**src/rtl/mc10181_alu_pkg.sv**
```systemverilog
// Shared definitions for the MC10181-style 4-bit ALU slice.
// Latency: n/a (types and constants only).
// Backpressure: n/a.
// Contents: select-code constants, mode enum, packed result bundle.
package mc10181_alu_pkg;

    // Select codes (S = s3 s2 s1 s0) for the most commonly used functions.
    localparam logic [3:0] ALU_A   = 4'b0000;  // arith: A + cin,      logic: ~A
    localparam logic [3:0] ALU_ADD = 4'b1001;  // arith: A + B + cin,  logic: A xnor B
    localparam logic [3:0] ALU_SUB = 4'b0110;  // arith: A + ~B + cin, logic: A xor B
    localparam logic [3:0] ALU_DEC = 4'b1111;  // arith: A - 1 + cin

    typedef enum logic {
        ARITH = 1'b0,
        LOGIC = 1'b1
    } mode_e;

    // Everything the slice presents on its outputs, bundled so the optional
    // register stage captures it as one word.
    typedef struct packed {
        logic [3:0] f;
        logic       cg;
        logic       cp;
        logic       cout;
    } result_t;

endpackage

```
**src/rtl/mc10181_alu_if.sv**
```systemverilog
// Operand/select/result bundle of one 4-bit ALU slice.
// Latency: n/a (wiring only).
// Backpressure: none; all signals are level-valued every cycle.
// Ports: s0..s3 select, boole mode, cin, a0..a3, b0..b3 in; f0..f3, cg, cp, cout out.
interface mc10181_alu_if;

    logic s0, s1, s2, s3;
    logic boole;
    logic cin;
    logic a0, a1, a2, a3;
    logic b0, b1, b2, b3;
    logic f0, f1, f2, f3;
    logic cg;
    logic cp;
    logic cout;

    // Driver side: supplies operands and select, observes results.
    modport master (
        output s0, s1, s2, s3, boole, cin,
        output a0, a1, a2, a3, b0, b1, b2, b3,
        input  f0, f1, f2, f3, cg, cp, cout
    );

    // ALU side.
    modport slave (
        input  s0, s1, s2, s3, boole, cin,
        input  a0, a1, a2, a3, b0, b1, b2, b3,
        output f0, f1, f2, f3, cg, cp, cout
    );

endinterface

```
**src/rtl/mc10181_alu_bit.sv**
```systemverilog
// One bit slice of the ALU: generate, propagate and half-sum terms.
// Latency: combinational.
// Backpressure: none.
// Ports: a, b operand bits; sel 4-bit function select; g, p, h per-bit terms.
module mc10181_bit (
    input  logic       a,
    input  logic       b,
    input  logic [3:0] sel,
    output logic       g,
    output logic       p,
    output logic       h
);

    // The select bits choose which of A&B / A&~B generate and which of
    // B / ~B propagate, so one structure covers all 16 functions.
    assign g = (a & b & sel[3]) | (a & ~b & sel[2]);
    assign p = a | (b & sel[0]) | (~b & sel[1]);
    assign h = p ^ g;

endmodule

```
**src/rtl/mc10181_alu.sv**
```systemverilog
// MC10181-equivalent 4-bit ALU slice: 16 arithmetic + 16 logic functions, lookahead cg/cp, ripple cout.
// Latency: 0 cycles when REGISTERED=0, 1 cycle when REGISTERED=1 (async active-low clear).
// Backpressure: none; a new result is produced for every input set / every clock.
// Ports: clk, rst_n (used only when REGISTERED=1); bus = slave side of mc10181_alu_if.
module mc10181_alu #(
    parameter bit REGISTERED = 1'b0
) (
    input  logic               clk,
    input  logic               rst_n,
    mc10181_alu_if.slave       bus
);

    import mc10181_alu_pkg::*;

    logic [3:0] sel;
    logic [3:0] a;
    logic [3:0] b;
    logic [3:0] g;
    logic [3:0] p;
    logic [3:0] h;
    logic [3:0] c;
    logic [3:0] f;
    logic       cg;
    logic       cp;
    logic       cout;
    mode_e      mode;
    result_t    comb_res;
    result_t    out_res;

    assign sel  = {bus.s3, bus.s2, bus.s1, bus.s0};
    assign a    = {bus.a3, bus.a2, bus.a1, bus.a0};
    assign b    = {bus.b3, bus.b2, bus.b1, bus.b0};
    assign mode = mode_e'(bus.boole);

    for (genvar i = 0; i < 4; i++) begin : g_bit
        mc10181_bit u_bit (
            .a   (a[i]),
            .b   (b[i]),
            .sel (sel),
            .g   (g[i]),
            .p   (p[i]),
            .h   (h[i])
        );
    end

    // Ripple carry into each bit; the carry out of bit 3 comes from the
    // lookahead terms below instead, which is logically the same value.
    always_comb begin
        c    = '0;
        c[0] = bus.cin;
        for (int k = 0; k < 3; k++) begin
            c[k + 1] = g[k] | (p[k] & c[k]);
        end
    end

    // Logic mode ignores the carry entirely.
    assign f = (mode == LOGIC) ? ~h : (h ^ c);

    // Group terms are produced in both modes so a lookahead unit upstream
    // never sees them change meaning with boole.
    assign cp   = &p;
    assign cg   = g[3]
                | (p[3] & g[2])
                | (p[3] & p[2] & g[1])
                | (p[3] & p[2] & p[1] & g[0]);
    assign cout = cg | (cp & bus.cin);

    assign comb_res = '{f: f, cg: cg, cp: cp, cout: cout};

    if (REGISTERED) begin : g_reg
        always_ff @(posedge clk or negedge rst_n) begin
            if (!rst_n) begin
                out_res <= '0;
            end else begin
                out_res <= comb_res;
            end
        end
    end else begin : g_comb
        // Clock and reset are deliberately left unconnected in this variant.
        logic unused_clk_rst;
        assign unused_clk_rst = clk ^ rst_n;
        assign out_res        = comb_res;
    end

    assign bus.f0   = out_res.f[0];
    assign bus.f1   = out_res.f[1];
    assign bus.f2   = out_res.f[2];
    assign bus.f3   = out_res.f[3];
    assign bus.cg   = out_res.cg;
    assign bus.cp   = out_res.cp;
    assign bus.cout = out_res.cout;

endmodule

```
**src/flat_wrapper.sv**
```systemverilog
// flat-port wrapper written by rule: the top's interface ports become plain ports
module mc10181_alu_flat import mc10181_alu_pkg::*;
#(
    parameter bit REGISTERED = 1'b0
)
  (clk, rst_n, bus_s0, bus_s1, bus_s2, bus_s3, bus_boole, bus_cin, bus_a0, bus_a1, bus_a2, bus_a3, bus_b0, bus_b1, bus_b2, bus_b3, bus_f0, bus_f1, bus_f2, bus_f3, bus_cg, bus_cp, bus_cout);
  mc10181_alu_if bus_i ();
  input  logic clk;
  input  logic rst_n;
  input wire logic [$bits(bus_i.s0)-1:0] bus_s0;
  input wire logic [$bits(bus_i.s1)-1:0] bus_s1;
  input wire logic [$bits(bus_i.s2)-1:0] bus_s2;
  input wire logic [$bits(bus_i.s3)-1:0] bus_s3;
  input wire logic [$bits(bus_i.boole)-1:0] bus_boole;
  input wire logic [$bits(bus_i.cin)-1:0] bus_cin;
  input wire logic [$bits(bus_i.a0)-1:0] bus_a0;
  input wire logic [$bits(bus_i.a1)-1:0] bus_a1;
  input wire logic [$bits(bus_i.a2)-1:0] bus_a2;
  input wire logic [$bits(bus_i.a3)-1:0] bus_a3;
  input wire logic [$bits(bus_i.b0)-1:0] bus_b0;
  input wire logic [$bits(bus_i.b1)-1:0] bus_b1;
  input wire logic [$bits(bus_i.b2)-1:0] bus_b2;
  input wire logic [$bits(bus_i.b3)-1:0] bus_b3;
  output wire logic [$bits(bus_i.f0)-1:0] bus_f0;
  output wire logic [$bits(bus_i.f1)-1:0] bus_f1;
  output wire logic [$bits(bus_i.f2)-1:0] bus_f2;
  output wire logic [$bits(bus_i.f3)-1:0] bus_f3;
  output wire logic [$bits(bus_i.cg)-1:0] bus_cg;
  output wire logic [$bits(bus_i.cp)-1:0] bus_cp;
  output wire logic [$bits(bus_i.cout)-1:0] bus_cout;
  assign bus_i.s0 = bus_s0;
  assign bus_i.s1 = bus_s1;
  assign bus_i.s2 = bus_s2;
  assign bus_i.s3 = bus_s3;
  assign bus_i.boole = bus_boole;
  assign bus_i.cin = bus_cin;
  assign bus_i.a0 = bus_a0;
  assign bus_i.a1 = bus_a1;
  assign bus_i.a2 = bus_a2;
  assign bus_i.a3 = bus_a3;
  assign bus_i.b0 = bus_b0;
  assign bus_i.b1 = bus_b1;
  assign bus_i.b2 = bus_b2;
  assign bus_i.b3 = bus_b3;
  assign bus_f0 = bus_i.f0;
  assign bus_f1 = bus_i.f1;
  assign bus_f2 = bus_i.f2;
  assign bus_f3 = bus_i.f3;
  assign bus_cg = bus_i.cg;
  assign bus_cp = bus_i.cp;
  assign bus_cout = bus_i.cout;
  mc10181_alu #(.REGISTERED(REGISTERED)) u_core (.clk(clk), .rst_n(rst_n), .bus(bus_i));
endmodule
```
**config.mk**
```make
export PLATFORM = ihp-sg13g2
export DESIGN_NAME = mc10181_alu_flat
export DESIGN_NICKNAME = d
export VERILOG_FILES = /design/src/rtl/mc10181_alu_pkg.sv /design/src/rtl/mc10181_alu_if.sv /design/src/rtl/mc10181_alu_bit.sv /design/src/rtl/mc10181_alu.sv /design/src/flat_wrapper.sv
export SDC_FILE = /design/constraint.sdc
export NUM_CORES = 1
export LEC_CHECK = 0
export ABC_AREA = 0
export BUFFER_PORTS_ARGS = -buffer_cell sg13g2_buf_4
export CAP_MARGIN = 10
export CORE_AREA = 35 35 98 101
export DETAILED_ROUTE_END_ITERATION = 12
export DIE_AREA = 0 0 133 136
export SLEW_MARGIN = 30
export SYNTH_ARGS = -nofsm -noshare
export SYNTH_HDL_FRONTEND = slang
export SYNTH_HIERARCHICAL = 1
export SYNTH_SLANG_ARGS = --single-unit
```
**constraint.sdc**
```tcl
create_clock -name vclk -period 2.05
set_clock_uncertainty 0.05 [all_clocks]
set_input_delay 0.1025 -clock vclk [all_inputs]
set_output_delay 0.1025 -clock vclk [all_outputs]
set_load 0.02 [all_outputs]
```
==> flow_metrics.py, run 1 <==
metrics = {
    "power_and_ir_drop": {
        "switching_share_pct": 45.4,
        "p_seq_uw": 0,
        "powerDensity_mw_per_mm2": 115,
        "combPwrFrac_pct": 99.9,
        "p_sw_uw": 52.7,
        "p_comb_uw": 116,
        "maxPowerGroup": "combinational cells",
        "p_leak_uw": 0.178,
        "intPower_uw": 63.2,
        "ir_drop_mv": 0.534,
        "total_power_uw": 116,
        "power_frac_seq_pct": 0,
    },
    "cts": {
        "cts_resized": 0,
        "cts_setup_buffers": 0,
        "hold_buffers": 0,
    },
    "yosys": {
        "synth_comb_area_leader": "multiplexers",
        "synth-simple-area-share_pct": 24.3,
        "synth_compound_gate_area_share_pct": 20.4,
        "syn_nets": 74,
        "synth-xor-area-share_pct": 4.13,
        "synth.avg_cell_area_um2": 12.1,
        "muxShareOfSynthArea_pct": 43.4,
        "yosysSeqAreaShare_pct": 0,
        "syn_area_um2": 702,
        "yosys_warnings": 2,
        "synthDistinctLibCells": 16,
        "postSynthCellCount": 58,
    },
    "drt": {
        "dr.pass1.iters": 3,
        "wl_metal3_um": 1150,
        "wl_metal4_um": 4,
        "viasPerCell": 5.58,
        "wl_per_cell_um": 27.1,
        "wl_metal2_um": 987,
        "drtIter0Drc": 7,
        "totalWireLength_um": 2140,
        "drc": 0,
        "vias": 441,
        "antenna_left": 0,
    },
    "final_layout": {
        "area.growth.synth_to_final_pct": 43.4,
        "n_fill_cell": 284,
        "seq_area_um2": 0,
        "final_nets": 97,
        "antenna_cells": 0,
        "post_route_cells_drive_above_1_share_pct": 31.6,
        "final_cells": 79,
        "seq_cell_count": 0,
        "nClkBuffers": 0,
    },
    "critical_path": {
        "timing.critical_path.mode_cell": "buf_4",
        "cpMaxStageDelayCell": "a221oi_1",
        "cp.arrival_ps": 970,
        "cp.required_ps": 1900,
        "critPathMaxFanout": 6,
        "crit_type": "input pin to output pin",
        "path_delay_family": "compound AO/OA/AOI/OAI gates",
        "cp_slowest_stage_delay_ps": 170,
        "startpoint_type": "input pin",
        "cp.depth": 7,
        "worstPathCellList": "buf_4 > mux2_2 > and2_1 > o21ai_1 > a21o_1 > a221oi_1 > buf_4",
        "end_kind": "output pin",
        "critPathBufInv": 2,
    },
    "sta": {
        "fin_crit_sh_pct": 54.9,
        "slew_headroom_pct": 93.9,
        "hold_viol": 0,
        "fin_crit_ps": 1130,
        "drv_fanout": 0,
        "fmax_ghz": 0.888,
        "rsz0062_at_grt": "no",
        "worst-slew-pin-transition_ps": 154,
        "worst_slack_ps": 924,
        "finalSetupViolCount": 0,
        "maxSlewViolCount": 0,
        "setup_tns_ps": 0,
    },
    "flow_run": {
        "drv_cap": 0,
    },
    "global_routing": {
        "antenna_found_initial": 0,
        "grt_max_degree": 9,
        "grtUsageTotal_pct": 1.56,
        "grt_pass1_wl_um": 3240,
        "grt_pass1_vias": 482,
        "overflow": 0,
    },
    "floorplanning": {
        "num_io_pins": 23,
        "start_util_pct": 18.5,
        "die_height_um": 136,
        "tap_cells": 0,
        "std_cell_rows": 16,
        "die_area_mm2": 0.0181,
        "coreArea_mm2": 0.00380,
        "dieWidth_um": 133,
    },
    "worst_hold_path": {
        "hold_depth": 4,
        "hp-class": "input pin to output pin",
    },
    "placement": {
        "dpl_worst_slack_ps": 915,
        "dp_hpwl_um": 1920,
        "io_buffer_count": 21,
        "gp_congestion": 0.508,
        "dp.cells": 79,
    },
    "outcome": {
        "status": "finished, final reports clean",
    },
}
synthesized netlist by cell type (all sizes together), types with 2 or more instances:
cell type	instances	area share, %
o21ai	6	7.8
nand3	2	2.6
a21oi	4	5.2
a21o	3	5.4
and2	4	5.2
inv	10	7.8
or2	4	5.2
xnor2	2	4.1
nand2	3	3.1
mux4	4	22
nor2	5	5.2
mux2	8	22
final cells by class:
cell class                 count  area (um2)  area share [%]
timing repair buffer          21         305            30.3
inverter                      10        54.4            5.41
multi-input combinational     48         648            64.3
final timing paths:
kind / from / endpoint
worst max-delay path: bus_b1 / bus_f3
worst min-delay path: bus_cin / bus_f0
placed cells by master, fill, tap and decap left out, drive strengths merged:
cell type,n
nor3,1
nand2,3
nor2,5
nand3,2
mux4,4
a221oi,1
xnor2,2
or2,4
and3,1
and2,4
inv,10
a21o,3
a21oi,4
mux2,8
buf,21
o21ai,6
tightest hold or removal path, stage by stage:
cell and delay [ps]:
buf_4 70, nor2_1 40, xnor2_1 60, buf_4 90
metal layers:
layer | global-route usage [%] | up-vias | share of wire (%)
Metal2 | 3.22 | 188 | 46
Metal3 | 3.03 | 3 | 54
Metal4 | 0 | 0 | 0.19
Metal1 | - | 250 | -
Metal5 | 0 | - | 0
power by group through the flow:
stage	logic (uW)	registers [uW]	clock network [uW]
3_3_place_gp	117	0	0
2_1_floorplan	61.2	0	0
4_1_cts	119	0	0
5_1_grt	127	0	0
3_5_place_dp	119	0	0
per-stage QoR:
stage | util, % | hold slack (ps) | area, um2
global route | 26.5 | 440 | 1010
CTS | 26.5 | 425 | 1010
floorplan | - | 303 | 702
detailed placement | 26.5 | 424 | 1010
global placement | 26.5 | 425 | 1010
finish | 26.5 | 416 | 1010
kinds of logic after synthesis:
kind of cell / count (synthesis)
AO/OA/AOI/OAI: 14
multiplexers: 12
XOR/XNOR: 2
AND/OR/NAND/NOR: 20
buffers and inverters: 10
(Power assumes the default switching activity.)
==> run 2, diff against run 1 <==
--- a/config.mk
+++ b/config.mk
@@ -5,7 +5,7 @@
 export SDC_FILE = /design/constraint.sdc
 export NUM_CORES = 1
 export LEC_CHECK = 0
-export ABC_AREA = 0
+export ABC_AREA = 1
 export BUFFER_PORTS_ARGS = -buffer_cell sg13g2_buf_4
 export CAP_MARGIN = 10
 export CORE_AREA = 35 35 98 101
==> constraint.sdc (replaced) <==
create_clock -name vclk -period 0.96
set_clock_uncertainty 0.05 [all_clocks]
set_input_delay 0.048 -clock vclk [all_inputs]
set_output_delay 0.048 -clock vclk [all_outputs]
set_load 0.02 [all_outputs]
==> run 2 against run 1 <==
- utilization is 2.0 points higher
- synthesized cell count is 34% higher
- final cell count up 27%
- critical path depth up 7
- non-clock buffer count grew 1
- die area unchanged
- combinational power grew 120%
- total power grew 120%
- critical endpoint unchanged
==> flow_metrics.py, run 2 <==
metrics = {
    "final_layout": {
        "antenna_cells": 0,
        "seq_cell_count": 0,
        "postLayoutCellArea_mm2": 0.00108,
        "final_cell_mix": "20 x buf_4, 16 x nand2_2, 9 x nor2_2, 8 x inv_2, 8 x nand2_1",
        "area.growth.synth_to_final_pct": 43.5,
        "nClkBuffers": 0,
        "final_cells": 100,
        "mostFrequentLayoutCell": "buf_4",
        "final_nets": 118,
        "seq_area_um2": 0,
        "post_route_cells_drive_above_1_share_pct": 68.0,
    },
    "sta": {
        "fin_crit_ps": 892,
        "fin_crit_sh_pct": 92.9,
        "maxSlewViolCount": 0,
        "rsz0062_at_grt": "no",
        "slew_headroom_pct": 95.2,
        "worst-slew-pin-transition_ps": 121,
        "drv_fanout": 0,
        "hold_viol": 0,
        "setup_tns_ps": 0,
        "fmax_ghz": 1.12,
        "finalSetupViolCount": 0,
    },
    "drt": {
        "wl_metal2_um": 1320,
        "wl_metal3_um": 806,
        "drc": 0,
        "viasPerCell": 4.24,
        "wl_per_cell_um": 21.3,
        "dr.pass1.iters": 2,
        "antenna_left": 0,
        "vias": 424,
        "wl_metal4_um": 0,
        "drtIter0Drc": 36,
        "totalWireLength_um": 2130,
    },
    "yosys": {
        "synth.most_common_cell": "nand2_2",
        "syn_area_um2": 755,
        "synthDistinctLibCells": 15,
        "yosys.area.top_type": "nand2_2",
        "syn_nets": 94,
        "synth_commonest_cells": "15 x nand2_2, 9 x nand2_1, 9 x nor2_2",
        "postSynthCellCount": 78,
        "synth.avg_cell_area_um2": 9.68,
        "yosys-top-cells-area": "nand2_2 22%, nor2_2 13%, nand2_1 8.7%, inv_2 7.7%, nand2b_2 7.7%",
        "yosysSeqAreaShare_pct": 0,
        "synth_top_area_share_pct": 21.6,
        "yosys_warnings": 2,
    },
    "floorplanning": {
        "tap_cells": 0,
        "die_height_um": 136,
        "die_area_mm2": 0.0181,
        "coreArea_mm2": 0.00380,
        "num_io_pins": 23,
        "start_util_pct": 19.8,
        "std_cell_rows": 16,
        "dieWidth_um": 133,
    },
    "global_routing": {
        "grt_max_degree": 5,
        "grt_pass1_vias": 508,
        "grt_pass1_wl_um": 3280,
        "antenna_found_initial": 0,
        "grtUsageTotal_pct": 1.61,
        "overflow": 0,
    },
    "outcome": {
        "status": "finished, final reports clean",
    },
    "critical_path": {
        "critPathMaxFanout": 4,
        "path_delay_family": "simple AND/OR/NAND/NOR gates",
        "cp.required_ps": 860,
        "startpoint_type": "input pin",
        "end_kind": "output pin",
        "cpMaxStageDelayCell": "buf_8",
        "critPathBufInv": 3,
        "timing.critical_path.mode_cell": "nand2_2",
        "crit_type": "input pin to output pin",
        "worstPathCellList": "buf_4 > nand2_1 > nand2b_2 > nor2_2 > inv_1 > nand2_2 > nand2_2 > nand2_2 > nand2_2 > nand2_2 > nand2_2 > nand2_2 > nand2_2 > buf_8",
        "cp.arrival_ps": 790,
        "cp_slowest_stage_delay_ps": 80,
    },
    "power_and_ir_drop": {
        "p_sw_uw": 124,
        "intPower_uw": 130,
        "ir_drop_mv": 3.64,
        "p_seq_uw": 0,
        "powerDensity_mw_per_mm2": 235,
        "maxPowerGroup": "combinational cells",
        "switching_share_pct": 48.8,
        "p_comb_uw": 255,
        "power_frac_seq_pct": 0,
        "p_leak_uw": 0.175,
        "combPwrFrac_pct": 99.9,
        "total_power_uw": 255,
    },
    "cts": {
        "hold_buffers": 0,
    },
    "flow_run": {
        "drv_cap": 0,
    },
    "worst_hold_path": {
        "hp-class": "input pin to output pin",
    },
    "placement": {
        "dp.cells": 99,
        "io_buffer_count": 21,
        "gp_congestion": 0.481,
        "dp_hpwl_um": 1980,
        "place_area_mm2": 0.00106,
    },
}
run 2: cell count changes after synthesis, moves of 5 or more:
cell and delta:
nand2_1 +6, nand2_2 +15, nor2b_1 +5, inv_4 +5, inv_2 +8, nor2_2 +9
run 2: worst paths after layout:
kind / from / to / depth (start not counted) / slack [ps]
worst min-delay path: bus_boole / bus_f2 / 4 / 300
worst max-delay path: bus_b0 / bus_f3 / 14 / 70
run 2: final cells by class:
class | instances | area (um2)
Inverter | 20 | 151
Fill cell | 290 | 2720
Timing Repair Buffer | 22 | 321
Multi-Input combinational cell | 58 | 611
run 2: cell families after synthesis:
| logic type | Yosys count | share of synthesized area [%] |
|---|---|---|
| and+or+nand+nor | 51 | 69.0 |
| buffers and inverters | 20 | 20.0 |
| AOI/OAI and AO/OA | 4 | 5.29 |
| xor gates and xnor gates | 3 | 5.77 |
run 2: power groups by stage:
stage | registers (uW) | logic [uW] | clock network [uW]
2_1_floorplan | 0 | 134 | 0
3_3_place_gp | 0 | 246 | 0
3_5_place_dp | 0 | 250 | 0
4_1_cts | 0 | 251 | 0
5_1_grt | 0 | 280 | 0
run 2: through the flow:
stage	hold WS, ps	setup WS (ps)	utilization, %
floorplan	189	226	-
global placement	305	74.1	27.9
detailed placement	308	48.0	27.9
CTS	308	45.1	27.9
global route	327	5.78	28.5
finish	302	68.4	28.5
run 2: what timing repair did:
item	in CTS	in global routing
endpoints found under the setup margin	0	1
setup buffers	0	1
resized for setup	0	3
run 2: metal layers:
metal | GRT usage, % | share of wire, %
Metal2 | 4.44 | 62
Metal3 | 2.25 | 38
Metal4 | 0 | 0
Metal5 | 0 | 0
==> run 3, diff against run 2 <==
==> constraint.sdc (replaced) <==
create_clock -name vclk -period 0.96
set_clock_uncertainty 0.05 [all_clocks]
set_input_delay 0.096 -clock vclk [all_inputs]
set_output_delay 0.096 -clock vclk [all_outputs]
set_load 0.02 [all_outputs]
==> run 3 against run 2 <==
- utilization rose by 7.5 points
- worst hold slack improved by 96 ps
- wire length rose by 13%
- non-clock buffer count rose by 14
- critical path type unchanged
- die area did not move
- count of clock-buffer cells in the layout did not move
- largest cell class unchanged
- total power rose by 24%
==> flow_metrics.py, run 3 (synthesis gave the netlist of run 2 again) <==
metrics = {
    "outcome": {
        "status": "finished, final reports clean",
    },
    "final_layout": {
        "fin_util_pct": 36.0,
        "mostFrequentLayoutCell": "nand2_2",
        "postLayoutCellArea_mm2": 0.00137,
        "post_route_cells_drive_above_1_share_pct": 71.9,
        "final_cell_mix": "20 x nand2_2, 14 x buf_1, 12 x inv_2, 11 x buf_4",
        "n_fill_cell": 268,
        "nClkBuffers": 0,
        "antenna_cells": 0,
        "final_cells": 114,
        "seq_area_um2": 0,
        "final_nets": 132,
        "seq_cell_count": 0,
        "area.growth.synth_to_final_pct": 81.3,
    },
    "drt": {
        "viasPerCell": 4.22,
        "wl_metal4_um": 12,
        "wl_metal3_um": 851,
        "drtIter0Drc": 19,
        "dr.pass1.iters": 4,
        "wl_per_cell_um": 21.2,
        "drc": 0,
        "antenna_left": 0,
        "wl_metal2_um": 1550,
        "totalWireLength_um": 2420,
        "vias": 481,
    },
    "power_and_ir_drop": {
        "p_sw_uw": 138,
        "p_leak_uw": 0.164,
        "powerDensity_mw_per_mm2": 230,
        "intPower_uw": 177,
        "power_frac_seq_pct": 0,
        "p_comb_uw": 315,
        "combPwrFrac_pct": 100.0,
        "p_seq_uw": 0,
        "ir_drop_mv": 2.50,
        "switching_share_pct": 43.7,
        "maxPowerGroup": "combinational cells",
    },
    "critical_path": {
        "worstPathCellList": "buf_16 > nand2b_2 > nor2_2 > inv_2 > nand2_2 > nand2_2 > nand2_2 > nand2_2 > nor2_2 > xnor2_1 > buf_4",
        "path_delay_family": "simple AND/OR/NAND/NOR gates",
        "cp.required_ps": 810,
        "critPathMaxFanout": 3,
        "cp_slowest_stage_delay_ps": 120,
        "cpMaxStageDelayCell": "buf_4",
        "critPathBufInv": 3,
        "cp.arrival_ps": 810,
        "startpoint_type": "input pin",
        "crit_type": "input pin to output pin",
        "end_kind": "output pin",
        "timing.critical_path.mode_cell": "nand2_2",
    },
    "floorplanning": {
        "die_height_um": 136,
        "coreArea_mm2": 0.00380,
        "dieWidth_um": 133,
        "std_cell_rows": 16,
        "tap_cells": 0,
        "die_area_mm2": 0.0181,
        "start_util_pct": 19.8,
        "num_io_pins": 23,
    },
    "global_routing": {
        "grt_pass1_wl_um": 3390,
        "overflow": 0,
        "grt_pass1_vias": 509,
        "grt_max_degree": 5,
        "grtUsageTotal_pct": 1.67,
        "antenna_found_initial": 0,
    },
    "sta": {
        "rsz0062_at_grt": "yes",
        "whs_ps": 398,
        "setup_tns_ps": 0,
        "worst-slew-pin-transition_ps": 133,
        "fin_crit_sh_pct": 99.5,
        "finalSetupViolCount": 0,
        "maxSlewViolCount": 0,
        "hold_viol": 0,
        "fin_crit_ps": 955,
        "slew_headroom_pct": 94.7,
        "fmax_ghz": 1.05,
        "drv_fanout": 0,
    },
    "placement": {
        "dp_hpwl_um": 2010,
        "io_buffer_count": 21,
        "dp.cells": 106,
        "place_area_mm2": 0.00113,
        "gp_congestion": 0.481,
    },
    "flow_run": {
        "drv_cap": 0,
    },
    "worst_hold_path": {
        "hold_depth": 4,
        "hp-class": "input pin to output pin",
        "hp-start": "bus_boole",
        "min_to": "bus_f2",
    },
    "cts": {
        "hold_buffers": 0,
    },
}
-- run 3: changes by cell type in the layout (fill, tap and decap cells not counted) --
| cell | delta |
|---|---|
| buf_4 | -9 |
| nand2_2 | +4 |
| buf_8 | +8 |
| nor2b_2 | +4 |
| nor2b_1 | -4 |
| a21oi_2 | +1 |
| buf_1 | +13 |
| a21oi_1 | -1 |
| inv_1 | -4 |
| buf_16 | +2 |
| inv_2 | +4 |
| nand2_1 | -4 |
-- run 3: how the worst max path moves through the flow --
| stage | cells after the start | start | endpoint |
|---|---|---|---|
| 2_1_floorplan | 9 | bus_a0 | bus_f2 |
| 3_3_place_gp | 13 | bus_s1 | bus_f3 |
| 3_5_place_dp | 7 | bus_s1 | bus_cout |
| 4_1_cts | 11 | bus_a0 | bus_f2 |
| 5_1_grt | 11 | bus_a0 | bus_f2 |
| 6_report | 11 | bus_a0 | bus_f2 |
-- run 3: repair_timing --
| action | 4_1_cts | 5_1_grt |
|---|---|---|
| endpoints found under the setup margin | 4 | 6 |
| hold endpoints to repair | 0 | 0 |
| gates resized for setup | 8 | 19 |
| setup buffers | 6 | 2 |
| pin swaps | 3 | 6 |
-- run 3: stage by stage --
stage / power [uW] / setup slack [ps]
after detailed placement: 262 / -31.5
final: 315 / 5.05
after CTS: 286 / -12.4
after floorplan: 134 / 130
after global placement: 257 / -7.54
after global routing: 340 / -72.0
-- run 3: cell type report --
cell class	count	area, um2	share of cell area, %
multi-input combinational	58	646	47.2
inverter	20	158	11.5
timing repair buffer	36	564	41.2
-- run 3: layer usage --
layer / vias to the layer above / GRT usage (%) / part of all wire, %
Metal4: 0 / 0 / 0.50
Metal5: - / 0 / 0
Metal2: 186 / 4.77 / 64
Metal3: 2 / 2.21 / 35
Metal1: 293 / - / -
-- run 3: power groups by stage --
stage	Clock, uW	Sequential (uW)	Combinational [uW]
5_1_grt	0	0	340
4_1_cts	0	0	286
3_5_place_dp	0	0	262
3_3_place_gp	0	0	257
2_1_floorplan	0	0	134
